<file path="config.mk">
export PLATFORM = asap7
export DESIGN_NAME = ram_load_arbiter
export DESIGN_NICKNAME = d
export VERILOG_FILES = /design/src/rtl/ram_load_arbiter.sv
export SDC_FILE = /design/constraint.sdc
export NUM_CORES = 1
export LEC_CHECK = 0
export ABC_AREA = 1
export BUFFER_PORTS_ARGS = -buffer_cell BUFx2_ASAP7_75t_R
export CAP_MARGIN = 40
export CORE_MARGIN = 1.5
export CORE_UTILIZATION = 30
export CORNER = BC
export DETAILED_ROUTE_END_ITERATION = 16
export GPL_TIMING_DRIVEN = 0
export PLACE_DENSITY = 0.54
export SYNTH_ARGS = -nofsm -noshare
export SYNTH_HDL_FRONTEND = slang
export SYNTH_SLANG_ARGS = --single-unit
</file>
<file path="constraint.sdc">
# times in ps, capacitances in fF
create_clock -name clock -period 215 [get_ports clock]
set_clock_uncertainty 20 [all_clocks]
set_input_delay 53.75 -clock clock [delete_from_list [all_inputs] [get_ports clock]]
set_output_delay 53.75 -clock clock [all_outputs]
set_load 2 [all_outputs]
</file>
<file path="src/rtl/ram_load_arbiter.sv">
// Arbitrates the program RAM between the CPU and an external loader port.
// A load session freezes the CPU at an instruction boundary and ends with a CPU reset pulse.
module ram_load_arbiter #(
    parameter int ADDR_W     = 4,
    parameter int DATA_W     = 8,
    parameter int RST_CYCLES = 2
) (
    input  logic              clock,
    input  logic              reset,
    input  logic              load_req,
    input  logic              cpu_boundary,
    input  logic [ADDR_W-1:0] cpu_addr,
    input  logic              prog_valid,
    input  logic [ADDR_W-1:0] prog_addr,
    input  logic [DATA_W-1:0] prog_data,
    output logic              prog_ready,
    output logic [ADDR_W-1:0] ram_addr,
    output logic [DATA_W-1:0] ram_wdata,
    output logic              ram_we,
    output logic              ram_sel,
    output logic              cpu_hold,
    output logic              cpu_reset,
    output logic [ADDR_W:0]   word_count
);

    typedef enum logic [1:0] {
        RUN,
        WAIT_BND,
        LOAD,
        RELEASE
    } state_t;

    localparam logic [ADDR_W:0] DEPTH    = {1'b1, {ADDR_W{1'b0}}};
    localparam logic [3:0]      REL_LAST = 4'(RST_CYCLES - 1);

    state_t            state;
    state_t            state_next;
    logic [ADDR_W-1:0] load_addr;
    logic [3:0]        rel_cnt;
    logic              accept;

    // Ownership outputs decode straight from the state register, so they
    // change exactly one cycle after the decision that caused them.
    assign ram_sel    = (state == LOAD) || (state == RELEASE);
    assign cpu_hold   = ram_sel;
    assign cpu_reset  = (state == RELEASE);
    assign prog_ready = (state == LOAD) && (word_count < DEPTH);
    assign accept     = prog_valid && prog_ready;
    assign ram_addr   = ram_sel ? load_addr : cpu_addr;

    // NOTE: sequential state uses non-blocking assignments so every register
    // samples the pre-edge values, regardless of statement order.
    always_ff @(posedge clock) begin
        if (reset) begin
            state <= RUN;
        end else begin
            state <= state_next;
        end
    end

    // NOTE: state_next is defaulted before the case so no path leaves it
    // unassigned, which would otherwise infer a latch.
    always_comb begin
        state_next = state;
        case (state)
            RUN: begin
                if (load_req) state_next = WAIT_BND;
            end
            WAIT_BND: begin
                if (!load_req)        state_next = RUN;
                else if (cpu_boundary) state_next = LOAD;
            end
            LOAD: begin
                // A word accepted on the drop cycle is still written before exit.
                if (!load_req && !accept) state_next = RELEASE;
            end
            RELEASE: begin
                if (rel_cnt == REL_LAST) state_next = RUN;
            end
            default: state_next = RUN;
        endcase
    end

    always_ff @(posedge clock) begin
        if (reset) begin
            ram_we     <= 1'b0;
            ram_wdata  <= '0;
            load_addr  <= '0;
            word_count <= '0;
            rel_cnt    <= '0;
        end else begin
            ram_we <= accept;
            if (accept) begin
                load_addr  <= prog_addr;
                ram_wdata  <= prog_data;
                word_count <= word_count + 1'b1;
            end
            if (state == WAIT_BND && state_next == LOAD) begin
                word_count <= '0;
            end
            rel_cnt <= (state == RELEASE) ? rel_cnt + 1'b1 : '0;
        end
    end

endmodule

</file>
# Word-level counts from Yosys, hierarchy flattened
# Index checks and enable logic that the tools add are counted.
dict set report classes {
  addsub 2
  n_lt_le_gt_ge 1
  n_eq_ne 5
  mux 7
  bitwise_logic 1
  n_reduce_logical 10
}
# op count
set ops {}
lappend ops {{$mux W2} 5}
lappend ops {{$pmux W2 S4} 1}
lappend ops {{$eq A2 B2 Y1 const B} 3}
lappend ops {{$add A5 B1 Y5 const B} 1}
lappend ops {{$lt A5 B5 Y1 const B} 1}
lappend ops {{$add A4 B1 Y4 const B} 1}
lappend ops {{$eq A4 B1 Y1 const B} 1}
lappend ops {{$logic_and A1 B1 Y1} 4}
lappend ops {{$mux W4} 1}
lappend ops {{$reduce_or A2 Y1} 2}
lappend ops {{$eq A2 B1 Y1 const B} 1}
lappend ops {{$logic_not A1 Y1} 2}
lappend ops {{$logic_not A2 Y1} 1}
lappend ops {{$logic_or A1 B1 Y1} 1}
lappend ops {{$not A1 Y1} 1}
dict set report word_totals {
  regBits 24
  input_bits 21
  output_inout_bits 22
  word_cells 32
}

# Depth between registers and ports, before layout
# Gate-level depths: netlist of the first run.
dict set report logic_depth {
  ltp_word 10
  depth_mapped 7
  mapped_depth_nobuf 6
}

# Worst setup path after synthesis of the first run
# Ideal clock, no wire load.
dict set report synth_path {
  kind {in2reg}
  startpoint {input port prog_valid}
  endpoint {register load_addr[2]}
  t_arrival_ps 149.6
  t_required_ps 179.6
  path_slack_ps 30.0
  path_stages 6
  path_buffers 1
  path_cell_list {INVx1 > NOR2x2 > INVx5 > BUFx12f > OAI21x1 > NOR2x2}
}
dict set report synth_via {
  elab_chain_len 1
}
# item line_no
set synth_rtl {}
lappend synth_rtl {{start: declaration} 13} ;# input logic prog_valid,
lappend synth_rtl {{$logic_and A1 B1 Y1} 48} ;# assign accept = prog_valid && prog_ready;
lappend synth_rtl {{end signal: assignment} 94} ;# load_addr <= prog_addr;
lappend synth_rtl {{end: declaration} 38} ;# logic [ADDR_W-1:0] load_addr;
# No other way between the ends.
# A chain may end at the register's enable or synchronous reset.

# Final worst setup path of the first run
dict set report layout_path {
  startpoint {register state[1]}
  endpoint {output port prog_ready}
}
dict set report layout_via {
  elab_chain_len 2
}
# item line_no
set layout_rtl {}
lappend layout_rtl {{start: declaration} 36} ;# state_t state;
lappend layout_rtl {{start signal: assignment} 57} ;# state <= state_next;
lappend layout_rtl {{$eq A2 B2 Y1} 47} ;# assign prog_ready = (state == LOAD) && (word_count < DEPTH);
lappend layout_rtl {{$logic_and A1 B1 Y1} 47}
lappend layout_rtl {{end: declaration} 16} ;# output logic prog_ready,
# No other way between the ends.

==> reports/results.ini, run 1 <==
[place]
port_buffers = 41
post-dp-hpwl_um = 295
gp_congestion = 0.493

[power_and_ir_drop]
p_leak_nw = 15.3
p_sw_w = 0.0000808
ir_worst_vdd_mv = 3.30
pwr-share-seq = 0.571
p_int_w = 0.000224
power.share.combinational = 0.159
power_density_nw_per_um2 = 12800
power_w = 0.000305
pwr-share-clk = 0.270
switching_share = 0.265

[timing]
maxClockFrequency_mhz = 4670
maxSlewHeadroom = 0.842
post-route-min-period_ps = 214
finalMaxSlewViolations = 0
holdWs_ps = 9.12
tns_ps = 0
period_share = 0.996
rsz0062_at_grt = yes
setup_viol = 0
finalHoldViolations = 0
worst_pin_slew_ps = 50.7

[grt]
grt_usage = 0.0410
overflow = 0
grt_start_max_net_pins = 14
grt_first_pass_wirelength_um = 588
grt_pass1_vias = 1291

[floorplan]
die_y_um = 10.8
start_util = 0.311
row_count = 28
die_w_um = 10.8
ioPinCount = 43
core-area_um2 = 58.8
dieArea_um2 = 117

[synthesis]
synth_cell_types = 20
synth_cells = 146
yosysTopAreaCell = DFFHQNx1
avgSynthCellArea_um2 = 0.125
syn-num-nets = 167
ys_seq_elements = 24
ys_top_cells_by_area = DFFHQNx1 38%, NAND2x1 13%, AOI21x1 11%
synth_area_um2 = 18.3
ys_warn_count = 1
synth_top_area_share = 0.382
seq_area_frac_synth = 0.382

[cells_and_area]
fillers = 297
final_nets = 218
multiInputGateArea_um2 = 9.54
ff_latch_area_um2 = 7.01
area_delta_synth_final_pct = 30.4
drive_above_1_share = 0.383
diodes = 0
postLayoutCoreUtil = 0.406

[setup_path]
start_kind = flip-flop
cp_max_fo = 4
cp-end-kind = primary output
critical_path_arrival_ps = 140
cp.required_ps = 141
crit_type = reg -> out

[routing]
wirelength_um = 359
remaining_drc_errors = 0
via_count = 1262
wire_per_inst_um = 1.42
first_iter_violations = 10
drtAntennaViolNets = 0
first_pass_iters = 2
routed_via_density = 5.01

[cts]
cts_hold_buf = 0
clkTransAtPathRegs_ps = 30
cts_sinks = 24
clockRootBuffer = BUFx2
clk_latency_ps = 36
htree_levels = 1
cts_buffer_depth = 2
cts_tree = built
cts_inserted_buffers = 3

[run_status]
outcome = complete, no violations

[hold_path]
min_path_type = in -> reg

[run]
maxCapViolCount = 0

-- worst max-delay path, cell delays in order, from the launching register on --
cell      delay [ps]
DFFHQNx1          46
BUFx3             19
INVx4              8
NAND3x2            9
INVx1              7
BUFx3             14
-- state kept, by name, summed over array words and instances (netlist names) --
register    flops
ram_wdata       8
word_count      5
load_addr       4
rel_cnt         4
state           2
ram_we          1
-- power by group through the flow --
stage	registers (W)	logic (W)	clock network, W
CTS	0.000174	0.0000488	0.0000852
floorplan	0.000181	0.0000291	0
global placement	0.000181	0.0000449	0
detailed placement	0.000181	0.0000454	0
global route	0.000175	0.0000510	0.0000893
finish	0.000174	0.0000486	0.0000823
-- Yosys cell counts --
| cell type | number |
|---|---|
| AND2x2 | 9 |
| BUFx12f | 1 |
| OA21x2 | 1 |
| OAI21x1 | 10 |
| XOR2x2 | 3 |
| INVx2 | 1 |
| BUFx4f | 1 |
| NAND2x1 | 27 |
| AO21x1 | 4 |
| NOR2x1 | 14 |
| INVx1 | 21 |
| INVx5 | 1 |
| OAI22x1 | 1 |
| AND3x1 | 4 |
| NAND3x2 | 1 |
| BUFx2 | 3 |
| AOI21x1 | 17 |
| INVx4 | 1 |
| NOR2x2 | 2 |
| DFFHQNx1 | 24 |
-- routing by layer --
metal  vias to the layer above  wire, um  global-route usage  share of wire
M5                           0        12              0.0143          0.033
M1                         546         -                   -              -
M3                          57       165              0.0796           0.46
M6                           0         0                   0              0
M7                           -         0                   0              0
M4                          20        30              0.0195          0.084
M2                         639       150              0.0864           0.42
-- per-stage QoR --
step	instance area, um2	instances	setup WS [ps]
2_1_floorplan	18.3	146	30.0
3_3_place_gp	22.9	243	8.35
3_5_place_dp	22.9	243	6.17
4_1_cts	23.7	250	-2.88
5_1_grt	23.9	252	-6.81
6_report	23.9	252	0.888
-- kinds of logic after synthesis --
logic type      after synthesis  share of synthesized area
simple gates                 57                      0.290
flops                        24                      0.382
xor+xnor                      3                     0.0263
compound gates               33                      0.205
buf+inv                      29                     0.0964
-- placed cells by master (no fill, tap or decap), types with 2 or more instances in the layout --
master | Yosys | routed
BUFx4f | 1 | 2
AO21x1 | 4 | 4
OAI21x1 | 10 | 10
BUFx3 | 0 | 11
INVx1 | 21 | 21
AOI21x1 | 17 | 17
AND3x1 | 4 | 4
AND2x2 | 9 | 9
XOR2x2 | 3 | 3
NAND2x1 | 27 | 27
BUFx2 | 3 | 40
DFFHQNx1 | 24 | 23
NOR2x1 | 14 | 14
NOR2x2 | 2 | 2
-- repair_timing --
item / in CTS / in global routing
endpoints found under the setup margin: 6 / 17
setup buffers: 3 / 2
pin swaps: 1 / 1
hold endpoints to repair: 0 / 0
cloned: 0 / 0
gates resized for setup: 8 / 2
-- cell type report --
class | instances | area share
multi-input cells | 93 | 0.400
flip-flops and latches | 24 | 0.294
repair buffers | 46 | 0.147
well taps | 56 | 0.0684
inverters | 24 | 0.0489
plain buffers | 5 | 0.0281
clock buffers | 4 | 0.0141
-- worst paths after layout --
check | startpoint | end | slack, ps | depth (start not counted)
setup / recovery | state[1] | prog_ready | 0.9 | 5
hold / removal | prog_addr[1] | load_addr[1] | 9 | 3
setup reg to reg | state[1] | word_count[0] | 11 | 9
hold reg to reg | ram_wdata[7] | ram_wdata[7] | 29 | 3
Note: power is estimated with default switching activity, not from simulation.
==> run 2, diff against run 1 <==
--- a/config.mk
+++ b/config.mk
@@ -14,6 +14,7 @@
 export DETAILED_ROUTE_END_ITERATION = 16
 export GPL_TIMING_DRIVEN = 0
 export PLACE_DENSITY = 0.54
+export RECOVER_POWER = 25
 export SYNTH_ARGS = -nofsm -noshare
 export SYNTH_HDL_FRONTEND = slang
 export SYNTH_SLANG_ARGS = --single-unit
==> reports/results.ini, run 2 (synthesis results as in run 1) <==
[power_and_ir_drop]
p_leak_nw = 15.3  ; -0.31%
p_sw_w = 0.0000808  ; about the same
switching_share = 0.265  ; about the same
power_density_nw_per_um2 = 12800  ; about the same
pwr-share-clk = 0.270  ; about the same
power.share.combinational = 0.159  ; about the same
ir_worst_vdd_mv = 3.30  ; about the same
pwr-share-seq = 0.571  ; about the same
p_int_w = 0.000224  ; about the same

[cts]
cts_inserted_buffers = 3  ; unchanged
clkTransAtPathRegs_ps = 30  ; about the same
cts_tree = built
clockRootBuffer = BUFx2
htree_levels = 1  ; unchanged
cts_hold_buf = 0  ; unchanged
clk_latency_ps = 36  ; about the same
cts_sinks = 24  ; unchanged
cts_buffer_depth = 2  ; unchanged

[timing]
rsz0062_at_grt = yes
worst_pin_slew_ps = 50.7  ; unchanged
finalMaxSlewViolations = 0  ; unchanged
maxSlewHeadroom = 0.842  ; unchanged
setup_viol = 0  ; unchanged
maxClockFrequency_mhz = 4670  ; about the same
period_share = 0.996  ; about the same
finalHoldViolations = 0  ; unchanged
worst_slack_ps = 0.886  ; -0.00216 ps
post-route-min-period_ps = 214  ; +0.00216 ps

[setup_path]
timing.rr.start = state[1]
cp_max_fo = 4  ; unchanged
critical_path_arrival_ps = 140  ; about the same
reg2reg_depth = 9  ; unchanged
start_kind = flip-flop
r2r_slack_ps = 11  ; about the same
cp.required_ps = 141  ; about the same
crit_type = reg -> out
cp-end-kind = primary output
rr_endpoint = word_count[0]

[run_status]
outcome = complete, no violations

[grt]
grt_usage = 0.0410  ; unchanged
grt_pass1_vias = 1291  ; unchanged
grt_first_pass_wirelength_um = 588  ; unchanged
overflow = 0  ; unchanged
grt_start_max_net_pins = 14  ; unchanged

[routing]
first_pass_iters = 2  ; unchanged
first_iter_violations = 10  ; unchanged
via_count = 1262  ; unchanged
drtAntennaViolNets = 0  ; unchanged
remaining_drc_errors = 0  ; unchanged
wirelength_um = 359  ; unchanged
routed_via_density = 5.01  ; unchanged
wire_per_inst_um = 1.42  ; unchanged

[hold_path]
min_to = load_addr[1]
hold_depth = 3  ; unchanged
min_path_type = in -> reg
worstHoldStart = prog_addr[1]

[cells_and_area]
drive_above_1_share = 0.383  ; unchanged
design_area_um2 = 23.9  ; about the same
diodes = 0  ; unchanged
final_common_cell = BUFx2
top_register = ram_wdata
largestRegisters = ram_wdata: 8 flops, word_count: 5 flops
area_delta_synth_final_pct = 30.4  ; about the same
fillers = 298  ; +0.34%
final_cell_mix = 41 x BUFx2, 27 x NAND2x1, 23 x DFFHQNx1
final_nets = 218  ; unchanged
largest_register_ffs = 8  ; unchanged

[run]
maxCapViolCount = 0  ; unchanged

[floorplan]
start_util = 0.311  ; unchanged
core-area_um2 = 58.8  ; unchanged
row_count = 28  ; unchanged
dieArea_um2 = 117  ; unchanged
die_y_um = 10.8  ; unchanged
ioPinCount = 43  ; unchanged
die_w_um = 10.8  ; unchanged

[place]
port_buffers = 41  ; unchanged
post-dp-hpwl_um = 295  ; unchanged
gp_congestion = 0.493  ; unchanged
placed_cell_area_um2 = 22.9  ; unchanged
pre_cts_slack_ps = 6.17  ; unchanged

[run 2: what timing repair did]
action	4_1_cts	5_1_grt
setup buffers	3	2
resized for setup	8	2
pin swaps	1	1
endpoints found under the setup margin	6	17
[run 2: power by group through the flow]
stage               registers [W]   logic, W  clock network (W)
floorplan                0.000181  0.0000291                  0
global placement         0.000181  0.0000449                  0
detailed placement       0.000181  0.0000454                  0
CTS                      0.000174  0.0000488          0.0000852
global route             0.000175  0.0000509          0.0000893
finish                   0.000174  0.0000485          0.0000823
[run 2: layout make-up]
cell class	count	area, um2	share of cell area
Clock buffer	4	0.335	0.0141
Multi-Input combinational cell	93	9.54	0.400
Tap cell	56	1.63	0.0685
Timing Repair Buffer	46	3.50	0.147
Sequential cell	24	7.01	0.294
Inverter	24	1.17	0.0489
Buffer	5	0.671	0.0281
[run 2: worst max path at each step]
stage               startpoint      endpoint  slack [ps]  depth (start not counted)
detailed placement  prog_valid  load_addr[2]           6                          7
floorplan           prog_valid  load_addr[2]          30                          6
global route          state[1]    prog_ready          -7                          5
global placement    prog_valid  load_addr[2]           8                          7
finish                state[1]    prog_ready         0.9                          5
CTS                   state[1]    prog_ready          -3                          5
[run 2: metal layers]
layer,up-vias,global-route usage,wire length (um)
M3,57,0.0796,165
M7,-,0,0
M4,20,0.0195,30
M6,0,0,0
M5,0,0.0143,12
M2,639,0.0864,151
M1,546,-,-
[run 2: through the flow]
stage	setup TNS, ps	hold WS (ps)	util	total power (W)	cells
final	0	9.12	0.406	0.000305	252
after global routing	-28.8	7.66	0.406	0.000315	252
after detailed placement	0	28.0	0.390	0.000226	243
after global placement	0	26.8	0.390	0.000226	243
after CTS	-3.85	8.09	0.403	0.000308	250
after floorplan	0	25.6	-	0.000210	146
[run 2: critical path: stages, from the launching register on]
cell,delay [ps]
DFFHQNx1,46
BUFx3,19
INVx4,8
NAND3x2,9
INVx1,7
BUFx3,14
==> run 3, diff against run 2 <==
--- a/config.mk
+++ b/config.mk
@@ -13,7 +13,7 @@
 export CORNER = BC
 export DETAILED_ROUTE_END_ITERATION = 16
 export GPL_TIMING_DRIVEN = 0
-export PLACE_DENSITY = 0.54
+export PLACE_DENSITY_LB_ADDON = 0.25
 export RECOVER_POWER = 25
 export SYNTH_ARGS = -nofsm -noshare
 export SYNTH_HDL_FRONTEND = slang
==> reports/results.ini, run 3 (synthesis results as in run 1) <==
[run_status]
outcome = complete, but fails checks
violations = negative setup slack

[cells_and_area]
area_delta_synth_final_pct = 31.7
drive_above_1_share = 0.396  ; +0.0133
largest_register_ffs = 8  ; unchanged
design_area_um2 = 24.1  ; +1.0%
final_nets = 219  ; +0.46%
final_cells = 253  ; +0.40%
final_common_cell = BUFx2
top_register = ram_wdata
final_cell_mix = 40 x BUFx2, 27 x NAND2x1, 22 x DFFHQNx1
postLayoutCoreUtil = 0.410  ; +0.00422
diodes = 0  ; unchanged
largestRegisters = ram_wdata: 8 flops, word_count: 5 flops

[routing]
remaining_drc_errors = 0  ; unchanged
first_iter_violations = 13  ; +3
wirelength_um = 346  ; -3.6%
drtAntennaViolNets = 0  ; unchanged
first_pass_iters = 2  ; unchanged
via_count = 1276  ; +1.1%
routed_via_density = 5.04  ; +0.71%
wire_per_inst_um = 1.37  ; -4.0%

[setup_path]
path_depth = 5  ; unchanged
critPathMaxStageDelay_ps = 52  ; +6 ps
cp-end-kind = primary output
rr_endpoint = ram_wdata[5]
start_kind = flip-flop
endpoint = prog_ready
cp_top_family = flip-flops
critical_path_arrival_ps = 142  ; +2 ps
crit_type = reg -> out
reg2reg_depth = 9  ; unchanged
crit_chain = BUFx6f, INVx5, NAND3x2, INVx1, BUFx3
cp_max_fo = 4  ; unchanged
timing.rr.start = state[1]
critPathBufInv = 4  ; unchanged
cp.required_ps = 141  ; about the same
r2r_slack_ps = 10  ; about the same
cpMaxStageDelayCell = DFFHQNx2
startpoint = state[1]

[timing]
finalMaxSlewViolations = 0  ; unchanged
worst_pin_slew_ps = 48.3  ; -2.34 ps
maxSlewHeadroom = 0.849  ; +0.00731
period_share = 1.00  ; +0.00809
finalHoldViolations = 0  ; unchanged
maxClockFrequency_mhz = 4630  ; -0.81%
post-route-min-period_ps = 216  ; +1.74 ps
rsz0062_at_grt = yes
setup_viol = 5  ; +5
worst_slack_ps = -0.853  ; -1.74 ps

[place]
post-dp-hpwl_um = 277  ; -6.2%
placed_cell_area_um2 = 22.9  ; unchanged
port_buffers = 41  ; unchanged
placedCellCount = 243  ; unchanged
gp_congestion = 0.486  ; -1.4%

[grt]
grt_usage = 0.0378  ; -0.00316
overflow = 0  ; unchanged
grt_first_pass_wirelength_um = 555  ; -5.6%
grt_pass1_vias = 1221  ; -5.4%
grt_start_max_net_pins = 14  ; unchanged

[cts]
clk_latency_ps = 36  ; about the same
cts_hold_buf = 0  ; unchanged
cts_inserted_buffers = 3  ; unchanged
htree_levels = 1  ; unchanged
clkTransAtPathRegs_ps = 30  ; about the same
clockRootBuffer = BUFx2
cts_buffer_depth = 2  ; unchanged
cts_sinks = 24  ; unchanged
cts_tree = built

[hold_path]
min_path_type = in -> reg

[floorplan]
start_util = 0.311  ; unchanged
ioPinCount = 43  ; unchanged
core-area_um2 = 58.8  ; unchanged
die_w_um = 10.8  ; unchanged
dieArea_um2 = 117  ; unchanged
row_count = 28  ; unchanged
die_y_um = 10.8  ; unchanged

[power_and_ir_drop]
p_leak_nw = 15.7  ; +2.6%
power_w = 0.000307  ; +0.70%
ir_worst_vdd_mv = 3.23  ; -2.2%
power_density_nw_per_um2 = 12700  ; -0.34%

[run]
maxCapViolCount = 0  ; unchanged

## run 3: cell count changes in the layout (fill, tap and decap cells not counted), sizes merged
| cell | previous run | this run |
|---|---|---|
| BUF | 55 | 56 |
## run 3: cell type report
cell class / instances / area [um2]
buffer: 5 / 0.671
clock buffer: 4 / 0.335
fill: 303 / 34.7
inverter: 24 / 1.18
multi-input combinational: 93 / 9.59
sequential: 24 / 7.03
tap: 56 / 1.63
timing repair buffer: 47 / 3.66
## run 3: per-layer routing
metal,vias to the layer above,wire (um),GRT usage
M7,-,0,0
M6,0,0,0
M5,0,17,0.0198
M4,17,27,0.0113
M3,49,145,0.0671
M2,662,157,0.0874
M1,548,-,-
## run 3: worst min path at each step
stage | from | end | depth (start not counted)
6_report | prog_addr[3] | load_addr[3] | 3
5_1_grt | prog_addr[3] | load_addr[3] | 3
4_1_cts | prog_addr[3] | load_addr[3] | 3
3_5_place_dp | rel_cnt[2] | rel_cnt[2] | 2
3_3_place_gp | rel_cnt[2] | rel_cnt[2] | 2
2_1_floorplan | rel_cnt[2] | rel_cnt[2] | 2
## run 3: tightest hold or removal path: cells and delay by family
family	cells	cell delay, ps
compound gates	1	8
simple gates	1	6
buf+inv	1	11
## run 3: stage by stage
step / TNS, ps / hold slack (ps) / worst slack, ps
2_1_floorplan: 0 / 25.6 / 30.0
3_3_place_gp: 0 / 27.1 / 7.97
3_5_place_dp: 0 / 27.3 / 7.54
4_1_cts: -9.81 / 8.12 / -2.75
5_1_grt: -37.4 / 8.37 / -7.41
6_report: -2.84 / 8.82 / -0.853
## run 3: power breakdown
group	leakage [nW]	switching [W]	internal (W)	total [W]
Combinational	11.4	0.0000263	0.0000230	0.0000493
Clock	0.217	0.0000527	0.0000303	0.0000830
Sequential	4.04	0.00000293	0.000172	0.000175
Total	15.7	0.0000820	0.000225	0.000307
## run 3: what timing repair did
action / 4_1_cts / 5_1_grt
pin swaps: 2 / 1
setup buffers: 3 / 2
gates cloned: 0 / 1
gates resized for setup: 12 / 2
setup endpoints to repair: 6 / 15
